**src/rtl/br_pht.sv**
```systemverilog
// Pattern history table: 2-bit saturating counters, 1-cycle lookup with
// write-first bypass, and an init sweep after reset and on flush.
module br_pht #(
   parameter int unsigned       IDX_W    = 6,
   parameter int unsigned       DATA_W   = 2,
   parameter logic [DATA_W-1:0] INIT_VAL = 2'b01
) (
   input  logic              clk,
   input  logic              reset,
   input  logic              flush,
   input  logic              rd_req,
   input  logic [IDX_W-1:0]  rd_idx,
   output logic              rd_ready,
   output logic              rd_valid,
   output logic [DATA_W-1:0] rd_data,
   output logic              rd_taken,
   input  logic              wr_en,
   input  logic [IDX_W-1:0]  wr_idx,
   input  logic [DATA_W-1:0] wr_data,
   output logic              busy
);

   localparam int unsigned DEPTH = 1 << IDX_W;

   typedef enum logic {
      ST_CLEAR = 1'b0,
      ST_RUN   = 1'b1
   } state_t;

   state_t            state_q, state_d;
   logic [IDX_W-1:0]  clr_cnt_q, clr_cnt_d;
   logic [DATA_W-1:0] mem [DEPTH];

   logic              rd_acc_c;
   logic              wr_act_c;
   logic [DATA_W-1:0] rd_word_c;

   // Next-state logic for the sweep/run controller
   always_comb begin
      state_d   = state_q;
      clr_cnt_d = clr_cnt_q;
      case (state_q)
         ST_CLEAR: begin
            if (flush) begin
               clr_cnt_d = '0;
            end else if (clr_cnt_q == IDX_W'(DEPTH - 1)) begin
               clr_cnt_d = '0;
               state_d   = ST_RUN;
            end else begin
               clr_cnt_d = clr_cnt_q + IDX_W'(1);
            end
         end
         ST_RUN: begin
            if (flush) begin
               clr_cnt_d = '0;
               state_d   = ST_CLEAR;
            end
         end
         default: begin
            state_d   = ST_CLEAR;
            clr_cnt_d = '0;
         end
      endcase
   end

   // Lookup acceptance and write-first bypass selection
   always_comb begin
      rd_acc_c  = rd_req && (state_q == ST_RUN);
      wr_act_c  = wr_en && (state_q == ST_RUN);
      rd_word_c = mem[rd_idx];
      if (wr_act_c && (wr_idx == rd_idx)) begin
         rd_word_c = wr_data;
      end
   end

   // State, sweep counter and registered outputs
   always_ff @(posedge clk or negedge reset) begin
      if (!reset) begin
         state_q   <= ST_CLEAR;
         clr_cnt_q <= '0;
         rd_valid  <= 1'b0;
         rd_data   <= INIT_VAL;
         rd_taken  <= INIT_VAL[DATA_W-1];
         rd_ready  <= 1'b0;
         busy      <= 1'b1;
      end else begin
         state_q   <= state_d;
         clr_cnt_q <= clr_cnt_d;
         rd_valid  <= rd_acc_c;
         rd_ready  <= (state_d == ST_RUN);
         busy      <= (state_d == ST_CLEAR);
         if (rd_acc_c) begin
            rd_data  <= rd_word_c;
            rd_taken <= rd_word_c[DATA_W-1];
         end
      end
   end

   // Counter array: the sweep owns it in CLEAR, update writes in RUN
   always_ff @(posedge clk) begin
      if (state_q == ST_CLEAR) begin
         mem[clr_cnt_q] <= INIT_VAL;
      end else if (wr_act_c) begin
         mem[wr_idx] <= wr_data;
      end
   end

endmodule

```
**config.mk**
```make
export PLATFORM = asap7
export DESIGN_NAME = br_pht
export DESIGN_NICKNAME = d
export VERILOG_FILES = /design/src/rtl/br_pht.sv
export SDC_FILE = /design/constraint.sdc
export NUM_CORES = 1
export LEC_CHECK = 0
export BUFFER_PORTS_ARGS = -buffer_cell BUFx2_ASAP7_75t_R
export CORE_ASPECT_RATIO = 0.9
export CORE_MARGIN = 1
export CORE_UTILIZATION = 55
export CORNER = BC
export CTS_CLUSTER_SIZE = 28
export DETAILED_ROUTE_END_ITERATION = 16
export PLACE_DENSITY = 0.77
export RECOVER_POWER = 100
export SYNTH_ARGS = -nofsm -noshare
export SYNTH_HDL_FRONTEND = slang
export SYNTH_SLANG_ARGS = --single-unit
```
**constraint.sdc**
```tcl
# times in ps, capacitances in fF
create_clock -name clk -period 215 [get_ports clk]
set_input_delay 10.75 -clock clk [delete_from_list [all_inputs] [get_ports clk]]
set_output_delay 10.75 -clock clk [all_outputs]
set_load 10 [all_outputs]
```
==> results of run 1 <==
[repair_timing]
action / 4_1_cts / 5_1_grt
setup buffers: 6 / 5
gates resized for setup: 26 / 44
hold buffers: 19 / 0
endpoints found under the setup margin: 77 / 121
hold endpoints to repair: 37 / 0
cloned: 3 / 4
pin swaps: 21 / 34
[flip-flops by register name (all words and copies together), names as in the netlist]
name / flops
mem: 128
rd_valid: 1
clr_cnt_q: 6
busy: 1
state_q: 1
rd_data: 2
[placed cells by master (no fill, tap or decap), types with 3 or more instances in the layout]
master,instances
AND2x2,30
AND2x4,5
AND3x1,13
AND3x2,3
AND3x4,5
AND4x1,6
AO21x1,32
AO21x2,6
AO33x2,8
AOI21x1,14
BUFx10,16
BUFx12,5
BUFx2,45
BUFx24,3
BUFx3,57
BUFx6f,31
DFFASRHQNx1,11
DFFHQNx1,128
INVx1,56
INVx3,4
NAND2x1,155
NAND2x2,8
NOR2x1,34
NOR2x2,3
OA211x2,41
OA21x2,88
OAI21x1,28
OR2x2,29
OR2x6,6
OR3x1,44
OR3x2,13
OR4x1,12
OR5x1,3
TIEHIx1,11
XOR2x2,6
[cell families (layout without fill, tap and decap cells)]
kind of cell | count (synthesis) | in the layout | share of synthesized area [%]
AO/OA/AOI/OAI | 220 | 221 | 22.06
AND/OR/NAND/NOR | 370 | 371 | 30.75
flip-flops | 139 | 139 | 38.75
XOR/XNOR | 7 | 7 | 1.048
other | 1 | 11 | 0.04085
buffers and inverters | 114 | 225 | 7.353
[power by group through the flow]
stage	registers (uW)	clock network [uW]	logic (uW)
floorplan	1070	0	232
global placement	1070	0	280
detailed placement	1070	0	284
CTS	1040	1160	296
global route	1050	1200	315
finish	1040	1170	307
[worst reg2reg max path, stage by stage, from the launching register on]
cell         delay [ps]
DFFASRHQNx1          45
INVx2                16
NAND2x2              19
BUFx6f               17
AOI21x1              10
BUFx3                17
OR3x2                33
BUFx6f               22
OR3x1                22
AND2x2               15
[final cells by class]
type                       instances  area (sq um)  share of cell area (%)
tap                               96         2.799                   2.200
tie                               11        0.4811                  0.3781
sequential                       139         41.49                   32.61
timing repair buffer             134         13.60                   10.69
multi-input combinational        599         60.14                   47.26
clock inverter                     5        0.4228                  0.3323
inverter                          59         2.639                   2.074
clock buffer                      27         5.672                   4.457
[metal layers]
metal / vias up / GRT usage, %
M7: - / 0
M1: 3077 / -
M2: 4401 / 25.45
M3: 481 / 24.02
M5: 0 / 2.561
M4: 64 / 3.521
M6: 0 / 0
[per-stage QoR]
step                      util [%]  setup WS (ps)  total power, uW  std cells  hold slack, ps
final                        67.10         -7.907             2516       1070           2.312
after detailed placement     60.90         -13.41             1358       1001           15.39
after global routing         67.10         -12.21             2556       1070          0.8755
after CTS                    65.64         -6.227             2504       1061           1.463
after global placement       60.90         -10.79             1353       1001           15.49
after floorplan                  -         -14.05             1303        861          -15.04
[final timing paths]
check | slack [ps] | end | cells past startpoint | start
hold reg to reg | 36 | mem[42][1]$_DFFE_PP_ | 1 | mem[42][1]$_DFFE_PP_
min in group asynchronous | 7 | clr_cnt_q[5]$_DFFE_PN0P_ | 6 | reset
setup reg to reg | -8 | mem[27][0]$_DFFE_PP_ | 9 | state_q$_DFF_PN0_
setup / recovery | -8 | mem[27][0]$_DFFE_PP_ | 9 | state_q$_DFF_PN0_
max in group asynchronous | 178 | busy$_DFF_PN1_ | 6 | reset
hold / removal | 2 | rd_data[0]$_DFFE_PN1P_ | 4 | rd_idx[4]
==> out/qor.yml, run 1 <==
outcome:
  status: "complete, but fails checks"
  violations: "negative setup slack"
setup_path:
  crit_fanout: 6
  critPathRequiredTime_ps: 272
  critPathSlowestCell: "DFFASRHQNx1"
  end_kind: "flop"
  cp-start-kind: "flop"
  crit_buf_inv: 4
  crit_family: "simple AND/OR/NAND/NOR gates"
  cp.arrival_ps: 280
  cp_common_cell: "BUFx6f"
  crit_chain: "INVx2 > NAND2x2 > BUFx6f > AOI21x1 > BUFx3 > OR3x2 > BUFx6f > OR3x1 > AND2x2"
  crit_type: "reg2reg"
  slowest_delay_ps: 45
yosys:
  syn_inst: 851
  ys_top_cells_by_area: "DFFHQNx1 (35%), NAND2x1 (13%), OA21x2 (8.4%), OR3x1 (4.6%), OA211x2 (4.5%)"
  netlist_area_sq_um: 107.1
  synth_top_area_share_pct: 34.86
  ys_async_sr_fraction_pct: 7.914
  synth_sequential_area_ratio_pct: 38.75
  syn_area_per_cell_sq_um: 0.1258
  yosysTopAreaCell: "DFFHQNx1"
  ys_types: 34
  synth-seq-cells: 139
  synth_top_flop_cell: "DFFHQNx1"
  ys_warn_count: 1
  yosysMostFrequentCell: "NAND2x1"
  synth_common_cells: "NAND2x1 (162), DFFHQNx1 (128), OA21x2 (88), INVx1 (56), OR3x1 (56)"
global_routing:
  grt.total_usage_pct: 11.46
  grt_pass1_vias: 7392
  grt-ovfl-total: 0
  grt_max_degree: 43
  grt_first_pass_wirelength_mm: 3.686
die:
  start_util_pct: 56.46
  die_w_um: 16.71
  die_y_um: 15.24
  die-area_sq_um: 254.5
  core_area_sq_um: 189.7
  row_count: 48
  ios: 25
power:
  p_int_uw: 1925
  p_leak_uw: 0.09771
  p_seq_share_pct: 41.5
  switchingPower_uw: 590.5
  ir_worst_vdd_mv: 8.356
  combPwrFrac_pct: 12.2
  p_per_area_mw_per_mm2: 19770
  switching_share_pct: 23.47
  p_clk_share_pct: 46.3
sta:
  period_share_pct: 103.7
  hold_viol: 0
  finalSetupViolCount: 77
  final.setup.tns_ps: -259.8
  fin_ws_ps: -7.907
  max_slew_margin_pct: 76.59
  rsz0062_at_grt: "yes"
  drv_slew: 0
  final_period_minus_worst_setup_slack_ps: 222.9
  fin_skew_ps: 3.787
  fmax_mhz: 4486
  tightest_slew_ps: 74.90
finish:
  design_area_sq_um: 127.3
  drive_gt1_share_pct: 43.33
  n_antenna_cell: 0
  final_nets: 980
  synthToLayoutAreaGrowth_pct: 18.84
  fill_cells: 892
place:
  placed_area_sq_um: 115.5
  gp_congestion: 0.5924
  io_buffers: 24
  dp_hpwl_mm: 1.633
routing:
  routedLengthm2_um: 877
  m3_length_mm: 1.248
  drc_errors: 0
  via_count: 8023
  wirelength_mm: 2.432
  topRoutingLayerUsed: "M5"
  first_pass_iters: 4
  drt_iter0_drc: 178
  wl_m4_um: 250
  wl_per_cell_um: 2.273
  postRouteAntennaNets: 0
  viasPerCell: 7.498
clocking:
  numCtsBuffers: 17
  clockBufferDepth: 2
  cts_tree: "built"
  ctsRootBufferMaster: "BUFx4"
  clk_latency_ps: 63
  htree_levels: 4
  clkTransAtPathRegs_ps: 12
  cts_num_sinks: 139
worst_hold_path:
  hold_class: "in2reg"
run:
  cap_violations: 0
(Power assumes the default switching activity.)
==> run 2: changes to the inputs <==
GPL_ROUTABILITY_DRIVEN = 0   (was unset)
PLACE_DENSITY = 0.88   (was 0.77)
==> run 2 against run 1 <==
Net effect:
- the run still ends with negative setup slack unresolved
- critical path depth fell by 1
- non-clock buffer count rose by 7
- total power rose by 2.3%
- largest power group unchanged
- flip-flop and latch count did not move
- die area did not move
- maximum frequency fell by 4.5%
- critical path type unchanged
- worst setup slack got worse by 10 ps
- sequential share of layout area fell by 0.50 points
- clock-buffer cell count fell by 5
- final area rose by 1.6%
==> out/qor.yml, run 2 (same netlist as run 1, synthesis figures left out) <==
outcome:
  status: "complete, but fails checks"
  violations: "negative setup slack"
finish:
  largest_register_ffs: 128
  synthToLayoutAreaGrowth_pct: 20.70
  layout_common_cells: "NAND2x1 (149), DFFHQNx1 (128), OA21x2 (88), BUFx3 (61), INVx1 (56)"
  design_area_sq_um: 129.2
  drive_gt1_share_pct: 44.49
  largestRegisters: "mem x128, clr_cnt_q x6, rd_data x2"
  final_nets: 986
  final_common_cell: "NAND2x1"
  top_register: "mem"
  n_antenna_cell: 0
place:
  dp_hpwl_mm: 1.573
  placed_area_sq_um: 115.3
  io_buffers: 24
  pre_cts_ws_ps: -15.91
global_routing:
  grt-ovfl-total: 0
  grt_first_pass_wirelength_mm: 3.819
  grt_max_degree: 49
  grt.total_usage_pct: 11.92
  grt_pass1_vias: 7495
sta:
  whs_ps: 4.055
  drv_slew: 0
  max_slew_margin_pct: 75.19
  fmax_mhz: 4286
  fin_ws_ps: -18.32
  fin_skew_ps: 4.917
  final_period_minus_worst_setup_slack_ps: 233.3
  period_share_pct: 108.5
  rsz0062_at_grt: "yes"
  finalSetupViolCount: 127
  hold_viol: 0
  tightest_slew_ps: 79.38
clocking:
  htree_levels: 4
  cts_num_sinks: 139
  clkTransAtPathRegs_ps: 15
  numCtsBuffers: 17
  ctsRootBufferMaster: "BUFx4"
  cts_tree: "built"
  clockBufferDepth: 2
  clk_latency_ps: 64
die:
  ios: 25
  die-area_sq_um: 254.5
  start_util_pct: 56.46
  row_count: 48
  die_y_um: 15.24
  die_w_um: 16.71
  core_area_sq_um: 189.7
setup_path:
  cp_common_cell: "BUFx6f"
  crit_fanout: 8
  end_kind: "flop"
  crit_chain: "INVx2 > BUFx6f > AND3x4 > AOI21x1 > OR3x2 > BUFx6f > OR3x1 > AND2x2"
  critPathSlowestCell: "DFFASRHQNx1"
  cp-start-kind: "flop"
  crit_type: "reg2reg"
  cp.arrival_ps: 290
  critPathRequiredTime_ps: 272
  slowest_delay_ps: 50
power:
  design_power_total_uw: 2574
  p_leak_uw: 0.1009
  ir_worst_vdd_mv: 8.729
  p_per_area_mw_per_mm2: 19920
routing:
  first_pass_iters: 4
  drt_iter0_drc: 192
  via_count: 8332
  drc_errors: 0
  wirelength_mm: 2.585
  wl_per_cell_um: 2.402
  viasPerCell: 7.743
  postRouteAntennaNets: 0
run:
  cap_violations: 0
worst_hold_path:
  hold_class: "in2reg"
## run 2: cell count changes in the layout (fill, tap and decap cells not counted), sizes merged
cell	change
AO21	-1
INV	+3
BUF	+2
CKINVDC	+2
## run 2: path summary, 6_finish.rpt
| kind | startpoint | end | slack [ps] | depth (start not counted) |
|---|---|---|---|---|
| worst max-delay path | state_q$_DFF_PN0_ | mem[51][0]$_DFFE_PP_ | -18 | 8 |
| worst min-delay path | wr_data[0] | mem[18][0]$_DFFE_PP_ | 4 | 4 |
| worst max register to register | state_q$_DFF_PN0_ | mem[51][0]$_DFFE_PP_ | -18 | 8 |
| worst min register to register | mem[40][1]$_DFFE_PP_ | mem[40][1]$_DFFE_PP_ | 36 | 1 |
| max in group asynchronous | reset | rd_data[0]$_DFFE_PN1P_ | 177 | 6 |
| min in group asynchronous | reset | state_q$_DFF_PN0_ | 7 | 6 |
## run 2: final cells by class
cell class / instances / area, sq um
Clock buffer: 22 / 5.351
Tie cell: 11 / 0.4811
Timing Repair Buffer: 141 / 14.13
Tap cell: 96 / 2.799
Inverter: 59 / 2.639
Sequential cell: 139 / 41.49
Clock inverter: 10 / 1.443
Multi-Input combinational cell: 598 / 60.90
Fill cell: 768 / 60.42
## run 2: per-stage QoR
stage | TNS, ps | utilization, % | instances
after global routing | -1700 | 68.14 | 1076
final | -1304 | 68.14 | 1076
after floorplan | -407.8 | - | 861
after CTS | -280.4 | 66.51 | 1069
after detailed placement | -766.6 | 60.78 | 1003
after global placement | -548.6 | 60.78 | 1003
## run 2: worst max-delay path: cells and delay by family, from the launching register on
family                 cells  cell delay [ps]
buffers and inverters      3               56
and+or+nand+nor            4               97
DFF                        1               50
AOI/OAI and AO/OA          1               16
## run 2: timing repair
| action | 4_1_cts | 5_1_grt |
|---|---|---|
| gates cloned | 4 | 1 |
| hold buffers | 19 | 0 |
| setup buffers | 11 | 6 |
| resized for setup | 35 | 47 |
| endpoints found under the setup margin | 97 | 129 |
| hold endpoints to repair | 31 | 0 |
| pin swaps | 28 | 49 |
## run 2: where the power goes
group / switching (uW) / leakage (uW) / total (uW) / internal, uW
logic: 156 / 0.0765 / 310 / 154
clock network: 469 / 0.00608 / 1220 / 753
registers: 29.6 / 0.0184 / 1040 / 1010
total: 655 / 0.101 / 2570 / 1920
## run 2: routing by layer
layer / wire length (um) / GRT usage, % / part of all wire (%) / vias to the layer above
M7: 0 / 0 / 0 / -
M4: 329 / 3.490 / 13 / 68
M1: - / - / - / 3087
M2: 853 / 26.25 / 33 / 4523
M5: 67 / 2.820 / 2.6 / 0
M3: 1334 / 25.14 / 52 / 654
M6: 0 / 0 / 0 / 0
==> run 3: changes to the inputs <==
CELL_PAD_IN_SITES_DETAIL_PLACEMENT = 1   (was unset)
CELL_PAD_IN_SITES_GLOBAL_PLACEMENT = 1   (was unset)
CORE_UTILIZATION = 45   (was 55)
PLACE_DENSITY = 0.89   (was 0.88)
==> run 3 against run 2 <==
Net effect:
- the flow still finishes with violations (negative setup slack)
- sequential share of layout area grew 0.069 points
- sequential power is essentially flat
- largest cell class unchanged
- final area shrank 0.21%
- clock power is essentially flat
- flip-flop and latch count is the same
==> out/qor.yml, run 3 (same netlist as run 1, synthesis figures left out) <==
place:
  pre_cts_ws_ps: -11.46
  dp_hpwl_mm: 1.713
  dp.cells: 1011
  io_buffers: 24
power:
  design_power_total_uw: 2615
  p_per_area_mw_per_mm2: 20280
  p_leak_uw: 0.09969
  ir_worst_vdd_mv: 9.010
clocking:
  clockBufferDepth: 2
  clkTransAtPathRegs_ps: 14
  htree_levels: 4
  ctsRootBufferMaster: "BUFx4"
  numCtsBuffers: 17
  cts_num_sinks: 139
  cts_tree: "built"
  clk_latency_ps: 64
setup_path:
  crit_type: "reg2reg"
  crit_fanout: 9
  critPathRequiredTime_ps: 268
  r2r_cells: 9
  worstSetupEndpoint: "mem[45][1]$_DFFE_PP_"
  rr_startpoint: "state_q$_DFF_PN0_"
  r2r_end: "mem[45][1]$_DFFE_PP_"
  cp-startpoint: "state_q$_DFF_PN0_"
  cp-start-kind: "flop"
  end_kind: "flop"
  cp.arrival_ps: 278
  r2r_setup_slack_ps: -10
die:
  ios: 25
  die-area_sq_um: 303.7
  start_util_pct: 46.19
  die_w_um: 18.26
  core_area_sq_um: 231.8
  row_count: 53
  die_y_um: 16.63
global_routing:
  grt_pass1_vias: 7657
  grt_max_degree: 41
  grt-ovfl-total: 0
  grt_first_pass_wirelength_mm: 4.085
  grt.total_usage_pct: 10.46
worst_hold_path:
  hold_class: "in2reg"
run:
  cap_violations: 0
finish:
  final_cells: 1080
  regArea_sq_um: 41.49
  synthToLayoutAreaGrowth_pct: 20.44
  top_register: "mem"
  largestRegisters: "mem x128, clr_cnt_q x6, rd_data x2"
  layout_common_cells: "NAND2x1 (151), DFFHQNx1 (128), OA21x2 (88), INVx1 (56), BUFx3 (51)"
  final_common_cell: "NAND2x1"
  fill_cells: 1542
  n_antenna_cell: 0
  multi_input_area_sq_um: 61.16
  largest_register_ffs: 128
  drive_gt1_share_pct: 43.63
  final_nets: 980
sta:
  period_share_pct: 104.7
  fmax_mhz: 4444
  drv_slew: 0
  hold_viol: 0
  final_period_minus_worst_setup_slack_ps: 225.0
  fin_skew_ps: 5.131
  rsz0062_at_grt: "yes"
  finalSetupViolCount: 87
  max_slew_margin_pct: 78.27
  tightest_slew_ps: 69.55
  fin_ws_ps: -10.03
outcome:
  status: "complete, but fails checks"
  violations: "negative setup slack"
routing:
  viasPerCell: 7.676
  wl_per_cell_um: 2.644
  wirelength_mm: 2.855
  postRouteAntennaNets: 0
  via_count: 8290
  drt_iter0_drc: 162
  drc_errors: 0
  first_pass_iters: 4
==> run 3: metal layers <==
layer | vias up | share of wire [%] | GRT usage, % | wire length (um)
M4 | 49 | 9.2 | 2.401 | 264
M5 | 0 | 1.6 | 1.751 | 47
M6 | 0 | 0 | 0 | 0
M2 | 4681 | 37 | 24.40 | 1059
M1 | 3073 | - | - | -
M7 | - | 0 | 0 | 0
M3 | 487 | 52 | 22.03 | 1484
==> run 3: repair_timing <==
item / CTS / global route
cloned: 1 / 2
setup buffers: 2 / 13
hold endpoints to repair: 28 / 0
pin swaps: 19 / 40
endpoints found under the setup margin: 56 / 121
hold buffers: 19 / 0
gates resized for setup: 26 / 54
==> run 3: report_power, final <==
part | switching, uW | total (uW) | internal [uW]
Clock | 429 | 1250 | 824
Sequential | 31.6 | 1040 | 1010
Combinational | 160 | 317 | 157
==> run 3: final cells by class <==
type	instances	area share, %
Clock buffer	28	4.805
Clock inverter	4	0.2487
Inverter	59	2.046
Multi-Input combinational cell	597	47.43
Sequential cell	139	32.18
Tap cell	106	2.397
Tie cell	11	0.3731
Timing Repair Buffer	136	10.53
==> run 3: how the worst min path moves through the flow <==
stage	cells after the start	endpoint	from	slack (ps)
floorplan	0	busy$_DFF_PN1_	reset	-15
global placement	1	clr_cnt_q[4]$_DFFE_PN0P_	reset	15
detailed placement	1	clr_cnt_q[1]$_DFFE_PN0P_	reset	15
CTS	4	mem[18][0]$_DFFE_PP_	wr_data[0]	1
global route	4	mem[18][0]$_DFFE_PP_	wr_data[0]	-0.2
finish	4	mem[18][0]$_DFFE_PP_	wr_data[0]	0.8
==> run 3: worst max-delay path, cell delays in order (launching register included) <==
cell	delay, ps
DFFASRHQNx1	46
INVx2	16
NAND2x2	21
BUFx6f	18
AOI21x1	14
OR3x1	28
BUFx6f	17
OR2x6	23
NAND2x1	8
OA21x2	16
==> run 3: through the flow <==
stage	hold WS (ps)	utilization [%]	area, sq um	TNS [ps]
3_3_place_gp	15.44	49.92	115.7	-93.02
5_1_grt	-0.1810	55.63	129.0	-771.8
6_report	0.7713	55.63	129.0	-440.9
4_1_cts	1.322	53.84	124.8	-38.33
3_5_place_dp	15.38	49.92	115.7	-268.3
2_1_floorplan	-15.04	-	108.6	-407.8
